$ cat src/rtl/button_pkg.sv
// Shared types and default timing constants for the button gesture logic.
//   click_st_t          : gesture decoder state encoding
//   TICK_DIV_100MHZ_1MS : clk cycles per 1 ms timebase tick at 100 MHz
//   LONG_TICKS_DEF      : default long-press threshold in ticks
//   GAP_TICKS_DEF       : default double-click gap window in ticks
package button_pkg;

  typedef enum logic [2:0] {
    C_IDLE   = 3'd0,
    C_PRESS1 = 3'd1,
    C_HELD   = 3'd2,
    C_GAP    = 3'd3,
    C_PRESS2 = 3'd4
  } click_st_t;

  localparam int unsigned TICK_DIV_100MHZ_1MS = 100000;
  localparam int unsigned LONG_TICKS_DEF      = 800;
  localparam int unsigned GAP_TICKS_DEF       = 250;

endpackage

$ cat src/rtl/click_timer.sv
// Prescaled timebase for the click decoder: a prescaler producing one tick
// every TICK_DIV clocks, plus a saturating count of ticks since the last clear.
//   clk      : system clock, rising edge
//   reset    : asynchronous active-high reset
//   clear    : synchronous restart of prescaler and tick counter
//   tick     : high in the last prescaler cycle of each TICK_DIV period
//   tick_cnt : ticks seen since the last clear, saturating at all-ones
module click_timer
  import button_pkg::*;
#(
  parameter int unsigned TICK_DIV = TICK_DIV_100MHZ_1MS,
  parameter int unsigned TICK_W   = 12
) (
  input  logic              clk,
  input  logic              reset,
  input  logic              clear,
  output logic              tick,
  output logic [TICK_W-1:0] tick_cnt
);

  localparam int unsigned      PRE_W   = $clog2(TICK_DIV);
  localparam logic [PRE_W-1:0] PRE_MAX = PRE_W'(TICK_DIV - 1);

  logic [PRE_W-1:0]  pre_q, pre_d;
  logic [TICK_W-1:0] cnt_q, cnt_d;

  assign tick     = (pre_q == PRE_MAX);
  assign tick_cnt = cnt_q;

  always_comb begin
    pre_d = pre_q + 1'b1;
    cnt_d = cnt_q;
    if (tick) begin
      pre_d = '0;
      if (cnt_q != '1) begin
        cnt_d = cnt_q + 1'b1;
      end
    end
    if (clear) begin
      pre_d = '0;
      cnt_d = '0;
    end
  end

  always_ff @(posedge clk or posedge reset) begin
    if (reset) begin
      pre_q <= '0;
      cnt_q <= '0;
    end else begin
      pre_q <= pre_d;
      cnt_q <= cnt_d;
    end
  end

endmodule

$ cat src/rtl/click_decoder.sv
// Classifies a clean button level into short click, double click and long
// press gestures, timed by a prescaled tick timebase restarted on every state
// change.
//   clk          : system clock, rising edge
//   reset        : asynchronous active-high reset
//   btn_level    : debounced, clk-synchronous button level (1 = pressed)
//   short_click  : one-cycle pulse, single short press recognised
//   double_click : one-cycle pulse, two presses within the gap window
//   long_press   : one-cycle pulse, first press held for LONG_TICKS
//   held         : high while in the held state
//   event_cnt    : wrapping count of all recognised events
module click_decoder
  import button_pkg::*;
#(
  parameter int unsigned TICK_DIV   = TICK_DIV_100MHZ_1MS,
  parameter int unsigned LONG_TICKS = LONG_TICKS_DEF,
  parameter int unsigned GAP_TICKS  = GAP_TICKS_DEF,
  parameter int unsigned TICK_W     = 12
) (
  input  logic       clk,
  input  logic       reset,
  input  logic       btn_level,
  output logic       short_click,
  output logic       double_click,
  output logic       long_press,
  output logic       held,
  output logic [7:0] event_cnt
);

  localparam logic [TICK_W-1:0] LONG_LAST = TICK_W'(LONG_TICKS - 1);
  localparam logic [TICK_W-1:0] GAP_LAST  = TICK_W'(GAP_TICKS - 1);

  click_st_t         state_q, state_d;
  logic              tick;
  logic [TICK_W-1:0] tick_cnt;
  logic              long_to, gap_to;

  logic       short_q, short_d;
  logic       double_q, double_d;
  logic       long_q, long_d;
  logic       held_q, held_d;
  logic [7:0] event_cnt_q, event_cnt_d;

  // Restarting the timebase in the decision cycle makes the entry cycle of the
  // new state see prescaler=0, so timeout T lands on its T*TICK_DIV-th cycle.
  click_timer #(
    .TICK_DIV (TICK_DIV),
    .TICK_W   (TICK_W)
  ) u_timer (
    .clk      (clk),
    .reset    (reset),
    .clear    (state_d != state_q),
    .tick     (tick),
    .tick_cnt (tick_cnt)
  );

  assign long_to = tick && (tick_cnt == LONG_LAST);
  assign gap_to  = tick && (tick_cnt == GAP_LAST);

  always_comb begin
    state_d  = state_q;
    short_d  = 1'b0;
    double_d = 1'b0;
    long_d   = 1'b0;
    case (state_q)
      C_IDLE: begin
        if (btn_level) state_d = C_PRESS1;
      end
      C_PRESS1: begin
        // Release takes priority over a coincident long timeout.
        if (!btn_level) begin
          state_d = C_GAP;
        end else if (long_to) begin
          state_d = C_HELD;
          long_d  = 1'b1;
        end
      end
      C_HELD: begin
        if (!btn_level) state_d = C_IDLE;
      end
      C_GAP: begin
        // A second press takes priority over a coincident gap timeout.
        if (btn_level) begin
          state_d = C_PRESS2;
        end else if (gap_to) begin
          state_d = C_IDLE;
          short_d = 1'b1;
        end
      end
      C_PRESS2: begin
        if (!btn_level) begin
          state_d  = C_IDLE;
          double_d = 1'b1;
        end
      end
      default: state_d = C_IDLE;
    endcase
    held_d      = (state_d == C_HELD);
    event_cnt_d = event_cnt_q + {7'd0, (short_d | double_d | long_d)};
  end

  always_ff @(posedge clk or posedge reset) begin
    if (reset) begin
      state_q     <= C_IDLE;
      short_q     <= 1'b0;
      double_q    <= 1'b0;
      long_q      <= 1'b0;
      held_q      <= 1'b0;
      event_cnt_q <= '0;
    end else begin
      state_q     <= state_d;
      short_q     <= short_d;
      double_q    <= double_d;
      long_q      <= long_d;
      held_q      <= held_d;
      event_cnt_q <= event_cnt_d;
    end
  end

  assign short_click  = short_q;
  assign double_click = double_q;
  assign long_press   = long_q;
  assign held         = held_q;
  assign event_cnt    = event_cnt_q;

endmodule

$ cat config.mk
export PLATFORM = asap7
export DESIGN_NAME = click_decoder
export DESIGN_NICKNAME = d
export VERILOG_FILES = /design/src/rtl/button_pkg.sv /design/src/rtl/click_timer.sv /design/src/rtl/click_decoder.sv
export SDC_FILE = /design/constraint.sdc
export NUM_CORES = 1
export LEC_CHECK = 0
export BUFFER_PORTS_ARGS = -buffer_cell BUFx4_ASAP7_75t_R
export CORE_MARGIN = 2
export CORE_UTILIZATION = 60
export CORNER = BC
export CTS_CLUSTER_SIZE = 40
export DETAILED_ROUTE_END_ITERATION = 8
export HOLD_SLACK_MARGIN = 12.0
export PLACE_DENSITY = 0.79
export SYNTH_ARGS = -nofsm -noshare
export SYNTH_HDL_FRONTEND = slang
export SYNTH_SLANG_ARGS = --single-unit
$ cat constraint.sdc
# times in ps, capacitances in fF
create_clock -name clk -period 545 [get_ports clk]
set_clock_uncertainty 5 [all_clocks]
set_input_delay 136.25 -clock clk [delete_from_list [all_inputs] [get_ports clk]]
set_output_delay 136.25 -clock clk [all_outputs]
set_load 2 [all_outputs]
# Yosys cells after proc, flatten, opt, wreduce, memory -nomap -nowiden
# Cells that the tools add are included.
dict set report word_totals {
  register_bits 44
  latch_bits 0
  mem_bits_rw 0
  rom_bits 0
  input_bits 3
  out_inout_bits 12
  wordCells 50
  n_memories 0
}
dict set report classes {
  add_sub_neg 3
  n_mul 0
  div 0
  n_lt_le_gt_ge 0
  n_eq_ne 10
  shifts 0
  n_mux 20
  n_bitwise 2
  n_reduce_logical 7
}
# op n
set op_table {}
lappend op_table {{12-bit two-way mux} 3}
lappend op_table {{17-bit two-way mux} 2}
lappend op_table {{3-bit two-way mux} 6}
lappend op_table {{17-bit by 1-bit adder with 17-bit output, second input constant} 1}
lappend op_table {{17-bit == test, second input constant} 1}
lappend op_table {{12-bit by 1-bit adder with 12-bit output, second input constant} 1}
lappend op_table {{12-bit by 10-bit == test with 1-bit output, second input constant} 1}
lappend op_table {{12-bit by 8-bit == test with 1-bit output, second input constant} 1}
lappend op_table {{12-bit != test, second input constant} 1}
lappend op_table {{3-bit one-hot mux with 4 select lines} 1}
lappend op_table {{3-bit by 2-bit == test with 1-bit output, second input constant} 3}
lappend op_table {{8-bit by 1-bit adder with 8-bit output} 1}
lappend op_table {{1-bit two-way mux} 8}
lappend op_table {{2-bit nonzero test} 2}
lappend op_table {{3-bit by 1-bit == test with 1-bit output, second input constant} 1}
lappend op_table {{3-bit == test, second input constant} 1}
lappend op_table {{3-bit zero test} 1}
lappend op_table {{3-bit != test} 1}
lappend op_table {{1-bit logical AND} 2}
lappend op_table {{1-bit bitwise OR} 2}
lappend op_table {{2-bit AND reduction} 1}
lappend op_table {{2-bit OR reduction} 1}

# Depth between registers and ports, before layout
# Gate-level depths: netlist of the first run.
dict set report logic_depth {
  depth_word 8
  depth_mapped 10
}

# Hierarchy
# A second synthesis of the first run with hierarchy kept.
dict set report unflattened {
  cells_unflattened 259
  area_unflattened_um2 36.640
}
# mod instances cells_per_inst area_per_inst_um2
set by_module_without_submodules {}
lappend by_module_without_submodules {click_timer 1 167 23.882}
lappend by_module_without_submodules {click_decoder 1 92 12.758}

# Worst setup path before layout of the first run
# No wires, ideal clock.
dict set report synth_path {
  kind {in2reg}
  start {input btn_level}
  end {register u_timer.cnt_q[11] (netlist: u_timer.tick_cnt[11])}
  setup_ps 14.7
  arrival_ps 280.0
  required_time_ps 525.3
  setup_slack_ps 245.3
  cell_stages 8
  path_buffers 3
  cell_sequence {BUFx2 > OR3x1 > AO21x1 > INVx1 > OR3x1 > BUFx2 > BUFx2 > OA21x2}
}
dict set report synth_via {
  elab_chain_cells 5
}
# item line_no
set synth_rtl {}
lappend synth_rtl {{start, declared} click_decoder.sv:22} ;# input logic btn_level,
lappend synth_rtl {{3-bit two-way mux, on equally long branches} -}
lappend synth_rtl {{3-bit one-hot mux with 4 select lines (*)} click_decoder.sv:65} ;# case (state_q)
lappend synth_rtl {{3-bit != test (*)} click_decoder.sv:52} ;# .clear (state_d != state_q),
lappend synth_rtl {{2-bit nonzero test (no line)} -}
lappend synth_rtl {{2-bit AND reduction (no line)} -}
lappend synth_rtl {{end signal, assigned} click_timer.sv:51} ;# cnt_q <= cnt_d;
lappend synth_rtl {{end, declared} click_timer.sv:25} ;# logic [TICK_W-1:0] cnt_q, cnt_d;
# Mark *: on every way between the ends. The rest lies on a longest branch, timed or not.
# A chain may end at the register's enable or synchronous reset.

# Final worst setup path of the first run
dict set report layout_path {
  start {input btn_level}
  end {register u_timer.pre_q[10]}
}
dict set report layout_via {
  elab_chain_cells 4
}
# item line_no
set layout_rtl {}
lappend layout_rtl {{3-bit two-way mux, on equally long branches} -}
lappend layout_rtl {{3-bit one-hot mux with 4 select lines (*)} click_decoder.sv:65}
lappend layout_rtl {{3-bit != test (*)} click_decoder.sv:52}
lappend layout_rtl {{17-bit two-way mux (*)} click_timer.sv:39} ;# if (clear) begin
lappend layout_rtl {{named net u_timer.pre_d[10]} click_timer.sv:24} ;# logic [PRE_W-1:0] pre_q, pre_d;
lappend layout_rtl {{end signal, assigned} click_timer.sv:50} ;# pre_q <= pre_d;
lappend layout_rtl {{end, declared} click_timer.sv:24}
# The timed path passes the listed nets; every way through them passes the cells marked *.

==> results of run 1 <==
sequential cells by signal (all words and copies together) (netlist names):
| register | flops |
|---|---|
| double_click | 1 |
| event_cnt | 8 |
| held | 1 |
| long_press | 1 |
| short_click | 1 |
| state_q | 3 |
| u_timer.pre_q | 17 |
| u_timer.tick_cnt | 12 |
per-layer routing:
| metal | share of wire | wire length, um |
|---|---|---|
| M7 | 0 | 0 |
| M6 | 0 | 0 |
| M5 | 0.016 | 9 |
| M4 | 0.082 | 45 |
| M3 | 0.51 | 279 |
| M2 | 0.39 | 217 |
synth_stat cells (7+ instances only):
| cell type | instances |
|---|---|
| BUFx2 | 9 |
| XNOR2x2 | 12 |
| AO21x1 | 7 |
| AND4x1 | 10 |
| DFFASRHQNx1 | 44 |
| OR2x2 | 12 |
| INVx1 | 32 |
| AND3x1 | 20 |
| OR4x1 | 12 |
| OR3x1 | 18 |
| XOR2x2 | 7 |
| AND2x2 | 11 |
| OAI21x1 | 8 |
| NAND2x1 | 17 |
| OR5x1 | 8 |
metrics by stage:
step,area (sq um),worst slack [ps],hold WS (ps),util,power (mW)
finish,40.40,230.0,45.83,0.7331,0.3263
global route,40.40,226.1,46.20,0.7331,0.3388
CTS,39.99,235.9,44.96,0.7257,0.3268
detailed placement,39.21,194.6,43.69,0.7114,0.2600
global placement,39.21,194.7,43.79,0.7114,0.2586
floorplan,36.95,245.3,41.48,-,0.2352
final timing paths:
| path | endpoint | slack [ps] | cells past startpoint | start |
|---|---|---|---|---|
| max | u_timer.pre_q[10] | 230 | 7 | btn_level |
| min | u_timer.pre_q[4] | 46 | 2 | u_timer.pre_q[4] |
| max reg2reg | u_timer.pre_q[14] | 234 | 7 | u_timer.pre_q[0] |
| min reg2reg | u_timer.pre_q[4] | 46 | 2 | u_timer.pre_q[4] |
| max in group asynchronous | u_timer.tick_cnt[5] | 375 | 3 | reset |
| min in group asynchronous | u_timer.pre_q[4] | 108 | 2 | reset |
power by group:
part | internal (mW) | switching (mW)
registers | 0.109 | 0.0190
clock network | 0.0300 | 0.0390
logic | 0.0635 | 0.0654
total | 0.203 | 0.123
critical path, delay by kind of cell:
kind,cells,cell delay [ps]
compound gates,1,11
buf+inv,2,38
simple gates,4,139
cells by family after synthesis:
family | count (synthesis)
DFF | 44
other | 1
xor gates and xnor gates | 20
AOI/OAI and AO/OA | 20
and+or+nand+nor | 116
buffers and inverters | 42
cell type report:
cell class	count	area (sq um)
clock buffers	7	0.7144
fillers	284	14.71
clock inverters	1	0.07290
tie cells	44	1.925
repair buffers	16	1.837
inverters	32	1.400
well taps	54	1.575
multi-input cells	156	16.20
flip-flops and latches	44	16.68
==> metrics list, run 1 <==
* Setup Crit Path Kind: in -> reg
* Gpl congestion: 0.5493
- The final layout contains around 300 nets.
- In the finished design, the share of the clock period the worst path needs comes to 0.5780.
* Maximum number of pins on one net before global-route repair: 45
- The via count of the first global-routing pass is roughly 2100.
- The die covers approximately 140 sq um.
* Critical Path Sink Type: flop
* Via density: approximately 6.6
* Largest vdd supply drop: 2.264 mV
- The worst hold path belongs to the class reg -> reg.
- Subtracting the final worst setup slack from the clock period gives 315.0 ps.
- Top flip-flop cell by instance count after synthesis: DFFASRHQNx1
* Floorplan die width: ~12 um
* Count of unresolved DRC violations after routing: 0
- Synthesized area per cell: 0.1443 sq um
- The synthesized design spends more area on one cell type than any other, namely DFFASRHQNx1.
- M2 is the most crowded layer.
- The cell that appears most often on the critical path is AND4x1.
* Post-detailed-route wirelength per cell: between 1.5 and 2 um
* Sum of negative setup slack: 0 ps
- The cell count after synthesis came out at around 240.
- CP max-delay cell: OR3x1
- After synthesis the cells add up to roughly 35 sq um.
* Synthesized-area fraction occupied by and/or/nand/nor cells: 0.3106
- Power Dens Cells: between 8000 and 9000 nW/um^2
- M4 track utilization from global routing: 0.01614
- Buffers added to address setup during post-CTS repair amount to 0.
- The number of antenna diodes in the final layout is 0.
* Number of endpoints failing setup at the final stage: 0
* Largest cells by area after synthesis: DFFASRHQNx1 48%, XNOR2x2 5.5%, AND3x1 5.0%
- Post-synth top area share: 0.4757
- Biggest cell delay along the critical path: approximately 65 ps
- GRT Util Overall: 0.05201
- Worst Path Arrival: roughly 340 ps
* Overflow left after global routing: 0
* Vias: 2325
- After synthesis the netlist holds a flip-flop and latch count of 44.
- For this run, global-route usage on M2 was measured as 0.1218.
- The root buffer cell chosen for the clock tree is BUFx2.
- In the synthesized netlist the async set-or-reset flop fraction comes to 1.000.
- Number of max-slew violations in the final report: 0
* First-pass iteration count of the detailed router: 3
- Of the total synthesized cell area, the portion taken by XOR and XNOR cells is 0.09189.
- Initial DRC Count: 99
- For the worst setup path, the data required time is roughly 570 ps.
- Number of standard cells in the final layout excluding fillers: ~350
- Placed Cells: between 300 and 400
* Number of port buffers: 14
* Antenna-violating nets left: 0
- In this run the worst path has a maximum fanout of 29.
* Clock latency on the worst-skew pair: 40 ps
* Worst-Margin Slew: 148.0 ps
- TritonCTS built the clock tree.
* Main combinational cell family by area after synthesis: simple AND/OR/NAND/NOR gates
- Buffers inserted to repair hold after CTS numbered 0.
- The first global-routing pass estimated about 960 um of wire.
- FMAX: between 3 and 4 GHz
- STA classifies the critical path startpoint as an input port.
* Arithmetic-cell share of the synthesized area counting full adders, half adders and majority gates: 0
* Clock buffers created by TritonCTS: 5
* Synth-to-Final Area Change: 15.22%
- For this run, the number of Yosys warnings is 1.
* Total I/O pin count: 15
* Final HPWL from detailed placement: 397 um
- The die is around 12 um tall.
* Hold Vio Cnt, Final: 0
- Synth cell types: 25
* Sink count of the clock tree: 44
- H-tree depth: 2
- For this run, global-route usage on M3 was measured as 0.1028.
- In the final layout, the share of cells above drive strength 1 is 0.2367.
* Initial Util: 0.6362
- Result of the run: finished clean
* Commonest non-fill, non-tap cells in the layout: 44 x DFFASRHQNx1, 44 x TIEHIx1, 32 x INVx1
- Max-cap violations in this run came to 0.
* Leakage power total: between 15 and 20 nW
- The core region is 55.11 sq um.
* Seq/Total Area, Yosys: 0.4757
* Headroom to the max-slew limit: 0.5374
* Clock transition at the register clock pins on the worst setup and hold paths after CTS: approximately 29 ps
* FP Rows: 27
- Routed wire length: around 550 um
* RSZ-0062 raised after global routing: false
- Resized Gates After CTS: 0
* Post-synthesis compound-gate area fraction: 0.05946
- Critical Path, Cell by Cell: BUFx4 > INVx1 > AND4x1 > OR2x2 > AO21x1 > OR3x1 > AND4x1
- The clock passes through at most 2 buffers.
No activity file was read; power rests on OpenSTA's default activity.
==> run 2, diff against run 1 <==
Settings changed: CORE_UTILIZATION 60 to 55, PLACE_DENSITY 0.79 to 0.76.
Clock period 545 ps to 280 ps, I/O delays scaled along.
==> metrics list, run 2 (synthesis gave the netlist of run 1 again) <==
- CP required: 302 ps (-264 ps)
- Post-layout total power: 0.6803 mW (+110%)
- Antenna-violating nets left: 0 (unchanged)
* GRT Util Overall: 0.04740 (-0.004607)
- Floorplan die width: 11.98 um (+2.9%)
- Final HPWL from detailed placement: 411.3 um (+3.6%)
- The number of violations of the max-capacitance limit was 0 (unchanged).
* Count of fill cells added during filler insertion: 333 (+17%)
- Crit start category: flop
* First-pass GRT wire length: 950 um (-0.84%)
- The critical path in this run is classified as reg -> reg.
- RSZ-0062 raised after global routing: false
- First-pass iteration count of the detailed router: 3 (unchanged)
- Area of the die: 143.6 sq um (+5.9%)
* Fraction of final layout cells with drive strength greater than 1: 0.2707 (+0.03403)
- Antenna Diode Count: 0 (unchanged)
- The detail-routed via count per cell is 6.273 (-4.5%).
- In this run the worst hold path is classified as reg -> reg.
* Gpl congestion: 0.5425 (-1.2%)
- M3 layer wire length in the routed design: 274 um (-1.8%)
- Critical Path Sink Type: flop
- Number of port buffers: 14 (unchanged)
- The tree is rooted in a BUFx2.
- H-tree depth: 2 (unchanged)
* Hold Vio Cnt, Final: 0 (unchanged)
- Number of flip-flops in the largest register: 17 (unchanged)
- The detailed-route wire length came to 545 um (-1.3%).
- The number of vias after detailed routing was 2321 (-0.17%).
* Headroom to the max-slew limit: 0.7079 (+0.1705)
- The starting DRC count in detailed routing came to 65 (-34%).
- For this run, the top clock speed supported by timing is roughly 3.7 GHz.
* Maximum number of pins on one net before global-route repair: 45 (unchanged)
- The CTS buffer count is 5 (unchanged).
* Post-detailed-route wirelength per cell: 1.473 um (-5.5%)
- The post-CTS setup repair buffer count is 0 (unchanged).
- FP Rows: 28 (+3.7%)
* Number of max-slew violations in the final report: 0 (unchanged)
* Placed Cells: 362 (+5.2%)
- The net count of the finished layout was 316 (+4.6%).
- The post-cts hold buffer count was 0 (unchanged).
- Resized Gates After CTS: 0 (unchanged)
- CP Max Fanout: 9 (-69%)
* Via count of the first global-routing pass: 2130 (-0.51%)
- The total power density per cell area came to 16330 nW/um^2 (+100%).
* Count of unresolved DRC violations after routing: 0 (unchanged)
- The starting utilization of the core area came to 0.5883 (-0.04794).
- The maximum ir drop on the vdd rail is 3.089 mV (+36%).
- The placeable core region came to 59.60 sq um (+8.1%).
- Clock latency on the worst-skew pair: 40 ps (about the same)
- Number of standard cells in the final layout excluding fillers: 370 (+4.5%)
- The run finished with clean final reports.
- The number of setup violations in the final report was 0 (unchanged).
- Subtracting the final worst setup slack from the clock period gives approximately 270 ps.
* Total I/O pin count: 15 (unchanged)
- The library cells used most frequently in the layout, excluding fill and tap cells, are 44 x DFFASRHQNx1, 44 x TIEHIx1, 32 x INVx1.
* Period utilization: 0.9541
* M2 wire length: 226 um (+4.1%)
* CTS tree: built
- Clock Path Buffers: 2 (unchanged)
* Clock transition at the register clock pins on the worst setup and hold paths after CTS: 29 ps (about the same)
* Worst-Margin Slew: 93.48 ps (-54.55 ps)
- Worst Path Arrival: 290 ps (-47 ps)
- The clock sink total was 44 (unchanged).
- The leakage power is 20.90 nW (+11%).
- Register ranked first by flip-flop count: u_timer.pre_q
- The detailed-routed wire length on M4 is 32 um (-29%).
- The overflow left after global routing came to 0 (unchanged).
* Overall die height: 11.98 um (+2.9%)
- Sum of negative setup slack: 0 ps (unchanged)
- Synth-to-Final Area Change: 18.84%
run 2: cell count changes in the layout (fill, tap and decap cells not counted):
cell | previous run | this run
BUFx3 | 0 | 16
BUFx8 | 2 | 1
INVx3 | 1 | 0
BUFx12 | 0 | 2
BUFx6f | 1 | 0
BUFx12f | 1 | 0
run 2: cell type report:
type / instances / area (sq um) / share of cell area
tie: 44 / 1.925 / 0.04619
clock buffer: 8 / 1.006 / 0.02414
timing repair buffer: 30 / 2.829 / 0.06788
inverter: 32 / 1.400 / 0.03359
sequential: 44 / 16.68 / 0.4003
tap: 56 / 1.633 / 0.03919
multi-input combinational: 156 / 16.20 / 0.3887
run 2: power by group:
part	switching (mW)	internal, mW	total, mW
clock	0.0736	0.0886	0.162
sequential	0.0343	0.213	0.247
combinational	0.134	0.137	0.271
run 2: stage by stage:
step             util  instance area, sq um  hold WS (ps)  setup slack [ps]
2_1_floorplan       -                 36.95         41.48             4.222
3_3_place_gp   0.6822                 40.66         43.78             22.76
3_5_place_dp   0.6822                 40.66         43.44             19.70
4_1_cts        0.6991                 41.67         44.07             14.04
5_1_grt        0.6991                 41.67         42.75             6.129
6_report       0.6991                 41.67         44.02             12.84
run 2: layer usage:
| layer | share of wire | global-route usage | vias to the layer above |
|---|---|---|---|
| M4 | 0.059 | 0.01403 | 15 |
| M2 | 0.41 | 0.1092 | 1300 |
| M6 | 0 | 0 | 0 |
| M1 | - | - | 913 |
| M3 | 0.50 | 0.09396 | 93 |
| M5 | 0.022 | 0.01301 | 0 |
| M7 | 0 | 0 | - |
run 2: path summary, 6_finish.rpt:
check                                 start             endpoint  slack, ps  depth (start not counted)
max                        u_timer.pre_q[2]  u_timer.tick_cnt[7]         13                          7
min                        u_timer.pre_q[4]     u_timer.pre_q[4]         44                          2
max reg2reg                u_timer.pre_q[2]  u_timer.tick_cnt[7]         13                          7
min reg2reg                u_timer.pre_q[4]     u_timer.pre_q[4]         44                          2
max in group asynchronous             reset  u_timer.tick_cnt[8]        190                          3
min in group asynchronous             reset     u_timer.pre_q[6]         57                          3
run 2: critical path: stages (launching register included):
cell	delay, ps
DFFASRHQNx1	52
OR5x1	37
BUFx3	21
OR4x1	30
OR3x1	36
OR4x1	31
XOR2x2	25
AND2x2	14
==> run 3, diff against run 2 <==
Settings changed: CORE_UTILIZATION 55 to 56, CTS_BUF_LIST set to BUFx2_ASAP7_75t_R BUFx4_ASAP7_75t_R BUFx8_ASAP7_75t_R, PLACE_DENSITY 0.76 to 0.77.
==> metrics list, run 3 (synthesis gave the netlist of run 1 again) <==
- Total I/O pin count: 15 (unchanged)
- Commonest non-fill, non-tap cells in the layout: 44 x DFFASRHQNx1, 44 x TIEHIx1, 32 x INVx1
- Initial DRC Count: 42 (-35%)
- The slack of the worst reg-to-reg path is 12 ps (about the same).
- M4 track utilization from global routing: 0.01408 (+0.00004511)
- Walking the worst path, the cells encountered are OR5x1 > OR5x1 > OR5x1 > OR3x1 > OR2x2 > XNOR2x1 > AND3x2.
- The die outline width came to 11.91 um (-0.59%).
* Worst Path Buf+Inv: 0 (-1)
- Number of port buffers: 14 (unchanged)
* Peak-usage layer in the global routing report: M2
- The detailed-route wire length was 530 um (-2.8%).
- The number of fillers in the final layout came to 321 (-3.6%).
- RSZ-0062 raised after global routing: false
* Crit start category: flop
- CP max-delay cell: DFFASRHQNx1
* Largest vdd supply drop: 3.565 mV (+15%)
- The final-report max-slew violation count came to 0 (unchanged).
- The starting utilization of the core area was 0.5924 (+0.004055).
- The required time of the worst setup path came to 301 ps (about the same).
- The largest net degree at the start of global routing came to 45 (unchanged).
- The level count of the clock H-tree is 2 (unchanged).
- Sum of negative setup slack: 0 ps (unchanged)
- The clock-pin slew on the worst setup and hold paths was 26 ps (-3 ps).
- The run finished with clean final reports.
- Clock buffers created by TritonCTS: 5 (unchanged)
* GRT Util Overall: 0.04843 (+0.001028)
* Clock Path Buffers: 2 (unchanged)
* Synth-to-Final Area Change: 17.38%
* Hold Vio Cnt, Final: 0 (unchanged)
- Leakage power total: 20.37 nW (-2.5%)
- The area of the die came to 141.9 sq um (-1.2%).
* First-pass iteration count of the detailed router: 3 (unchanged)
* Biggest cell delay along the critical path: 52 ps (about the same)
- The placeable core region came to 59.19 sq um (-0.68%).
- Antenna Diode Count: 0 (unchanged)
- The clock sink total was 44 (unchanged).
* Final non-filler cell area: 41.16 sq um (-1.2%)
- Number of flip-flops in the largest register: 17 (unchanged)
- Number of hold buffers added after CTS: 0 (unchanged)
* Period utilization: 0.9579 (+0.003791)
- Fraction of final layout cells with drive strength greater than 1: 0.2684 (-0.002330)
- The site row count is 28 (unchanged).
- The worst setup path is captured at a flop.
* First-pass GRT wire length: 910 um (-4.2%)
- The overflow left after global routing was 0 (unchanged).
- The area used by sequential logic in the layout came to 16.68 sq um (unchanged).
- Core Util, Final: 0.6953 (-0.003799)
- Cell class contributing the biggest share of worst-path delay: simple AND/OR/NAND/NOR gates
* M3 track utilization from global routing: 0.1016 (+0.007658)
* Maximum capacitance violations: 0 (unchanged)
- The final weighted congestion in routability-driven placement is 0.5602 (+3.3%).
* Setup Crit Path Kind: reg -> reg
- The insertion delay of the later-clocked pin in the worst-skew pair was 39 ps (about the same).
* Via density: 6.146 (-2.0%)
- The die height is 11.91 um (-0.59%).
- Post-CTS Setup Bufs: 0 (unchanged)
* Vias: 2268 (-2.3%)
* Min-delay worst type: reg -> reg
* Post-detailed-route wirelength per cell: 1.436 um (-2.5%)
- The actual transition at the worst max-transition pin is 94.24 ps (+0.7529 ps).
- The post-cts resize count came to 0 (unchanged).
- The highest attainable clock frequency was 3.728 GHz (-0.40%).
- CTS tree: built
- The M2 routing resource usage after global routing came to 0.1086 (-0.0005814).
- The total power density per cell area was 14970 nW/um^2 (-8.3%).
- Post-layout minimum cycle time: 268.2 ps (+1.061 ps)
- The area used by multi-input combinational logic came to 16.20 sq um (unchanged).
- The post-route DRC violation count is 0 (unchanged).
- The sum of net half-perimeters after detailed placement was 410 um (-0.32%).
- Clk Tree Root Cell: BUFx2
* Via count of the first global-routing pass: 2107 (-1.1%)
* Cell repeated most along the worst path: OR5x1
- Number of nets in the finished design: 316 (unchanged)
* Headroom to the max-slew limit: 0.7055 (-0.002353)
- The worst endpoint data arrival time was 289 ps (about the same).
* Antenna-violating nets left: 0 (unchanged)
- Number of endpoints failing setup at the final stage: 0 (unchanged)
- CP Max Fanout: 7 (-2)
- Placed cell area: 40.66 sq um (unchanged)
- Register ranked first by flip-flop count: u_timer.pre_q
[run 3: final cells by class]
class / count / share of cell area
flip-flops and latches: 44 / 0.4052
multi-input cells: 156 / 0.3936
repair buffers: 30 / 0.06872
tie cells: 44 / 0.04676
well taps: 56 / 0.03967
inverters: 32 / 0.03401
clock buffers: 6 / 0.01063
clock inverters: 1 / 0.001417
[run 3: stage by stage]
step                total power [mW]  setup WS (ps)  hold WS [ps]  instances
floorplan                     0.4577          4.222         41.48        286
global placement              0.5230          19.83         42.76        362
detailed placement            0.5248          17.60         43.04        362
CTS                           0.6206          11.86         43.57        369
global route                  0.6404          2.926         44.61        369
finish                        0.6163          11.78         43.52        369
[run 3: worst paths after layout]
check / from / to / cells past startpoint
worst min register to register: u_timer.pre_q[4] / u_timer.pre_q[4] / 2
worst min-delay path: u_timer.pre_q[4] / u_timer.pre_q[4] / 2
worst max-delay path: u_timer.pre_q[2] / u_timer.pre_q[16] / 7
max in group asynchronous: reset / short_click / 3
worst max register to register: u_timer.pre_q[2] / u_timer.pre_q[16] / 7
min in group asynchronous: reset / event_cnt[4] / 3
[run 3: where the power goes]
group	switching (mW)	internal, mW	leakage [nW]
Sequential	0.0337	0.213	4.63
Clock	0.0688	0.0300	0.294
Combinational	0.134	0.137	15.4
[run 3: worst reg2reg max path, stage by stage (launching register included)]
cell	delay (ps)
DFFASRHQNx1	52
OR5x1	49
OR5x1	36
OR5x1	37
OR3x1	25
OR2x2	21
XNOR2x1	9
AND3x2	21
[run 3: metal layers]
| layer | up-vias | wire [um] |
|---|---|---|
| M1 | 912 | - |
| M5 | 0 | 7 |
| M3 | 100 | 272 |
| M2 | 1242 | 211 |
| M7 | - | 0 |
| M4 | 14 | 38 |
| M6 | 0 | 0 |
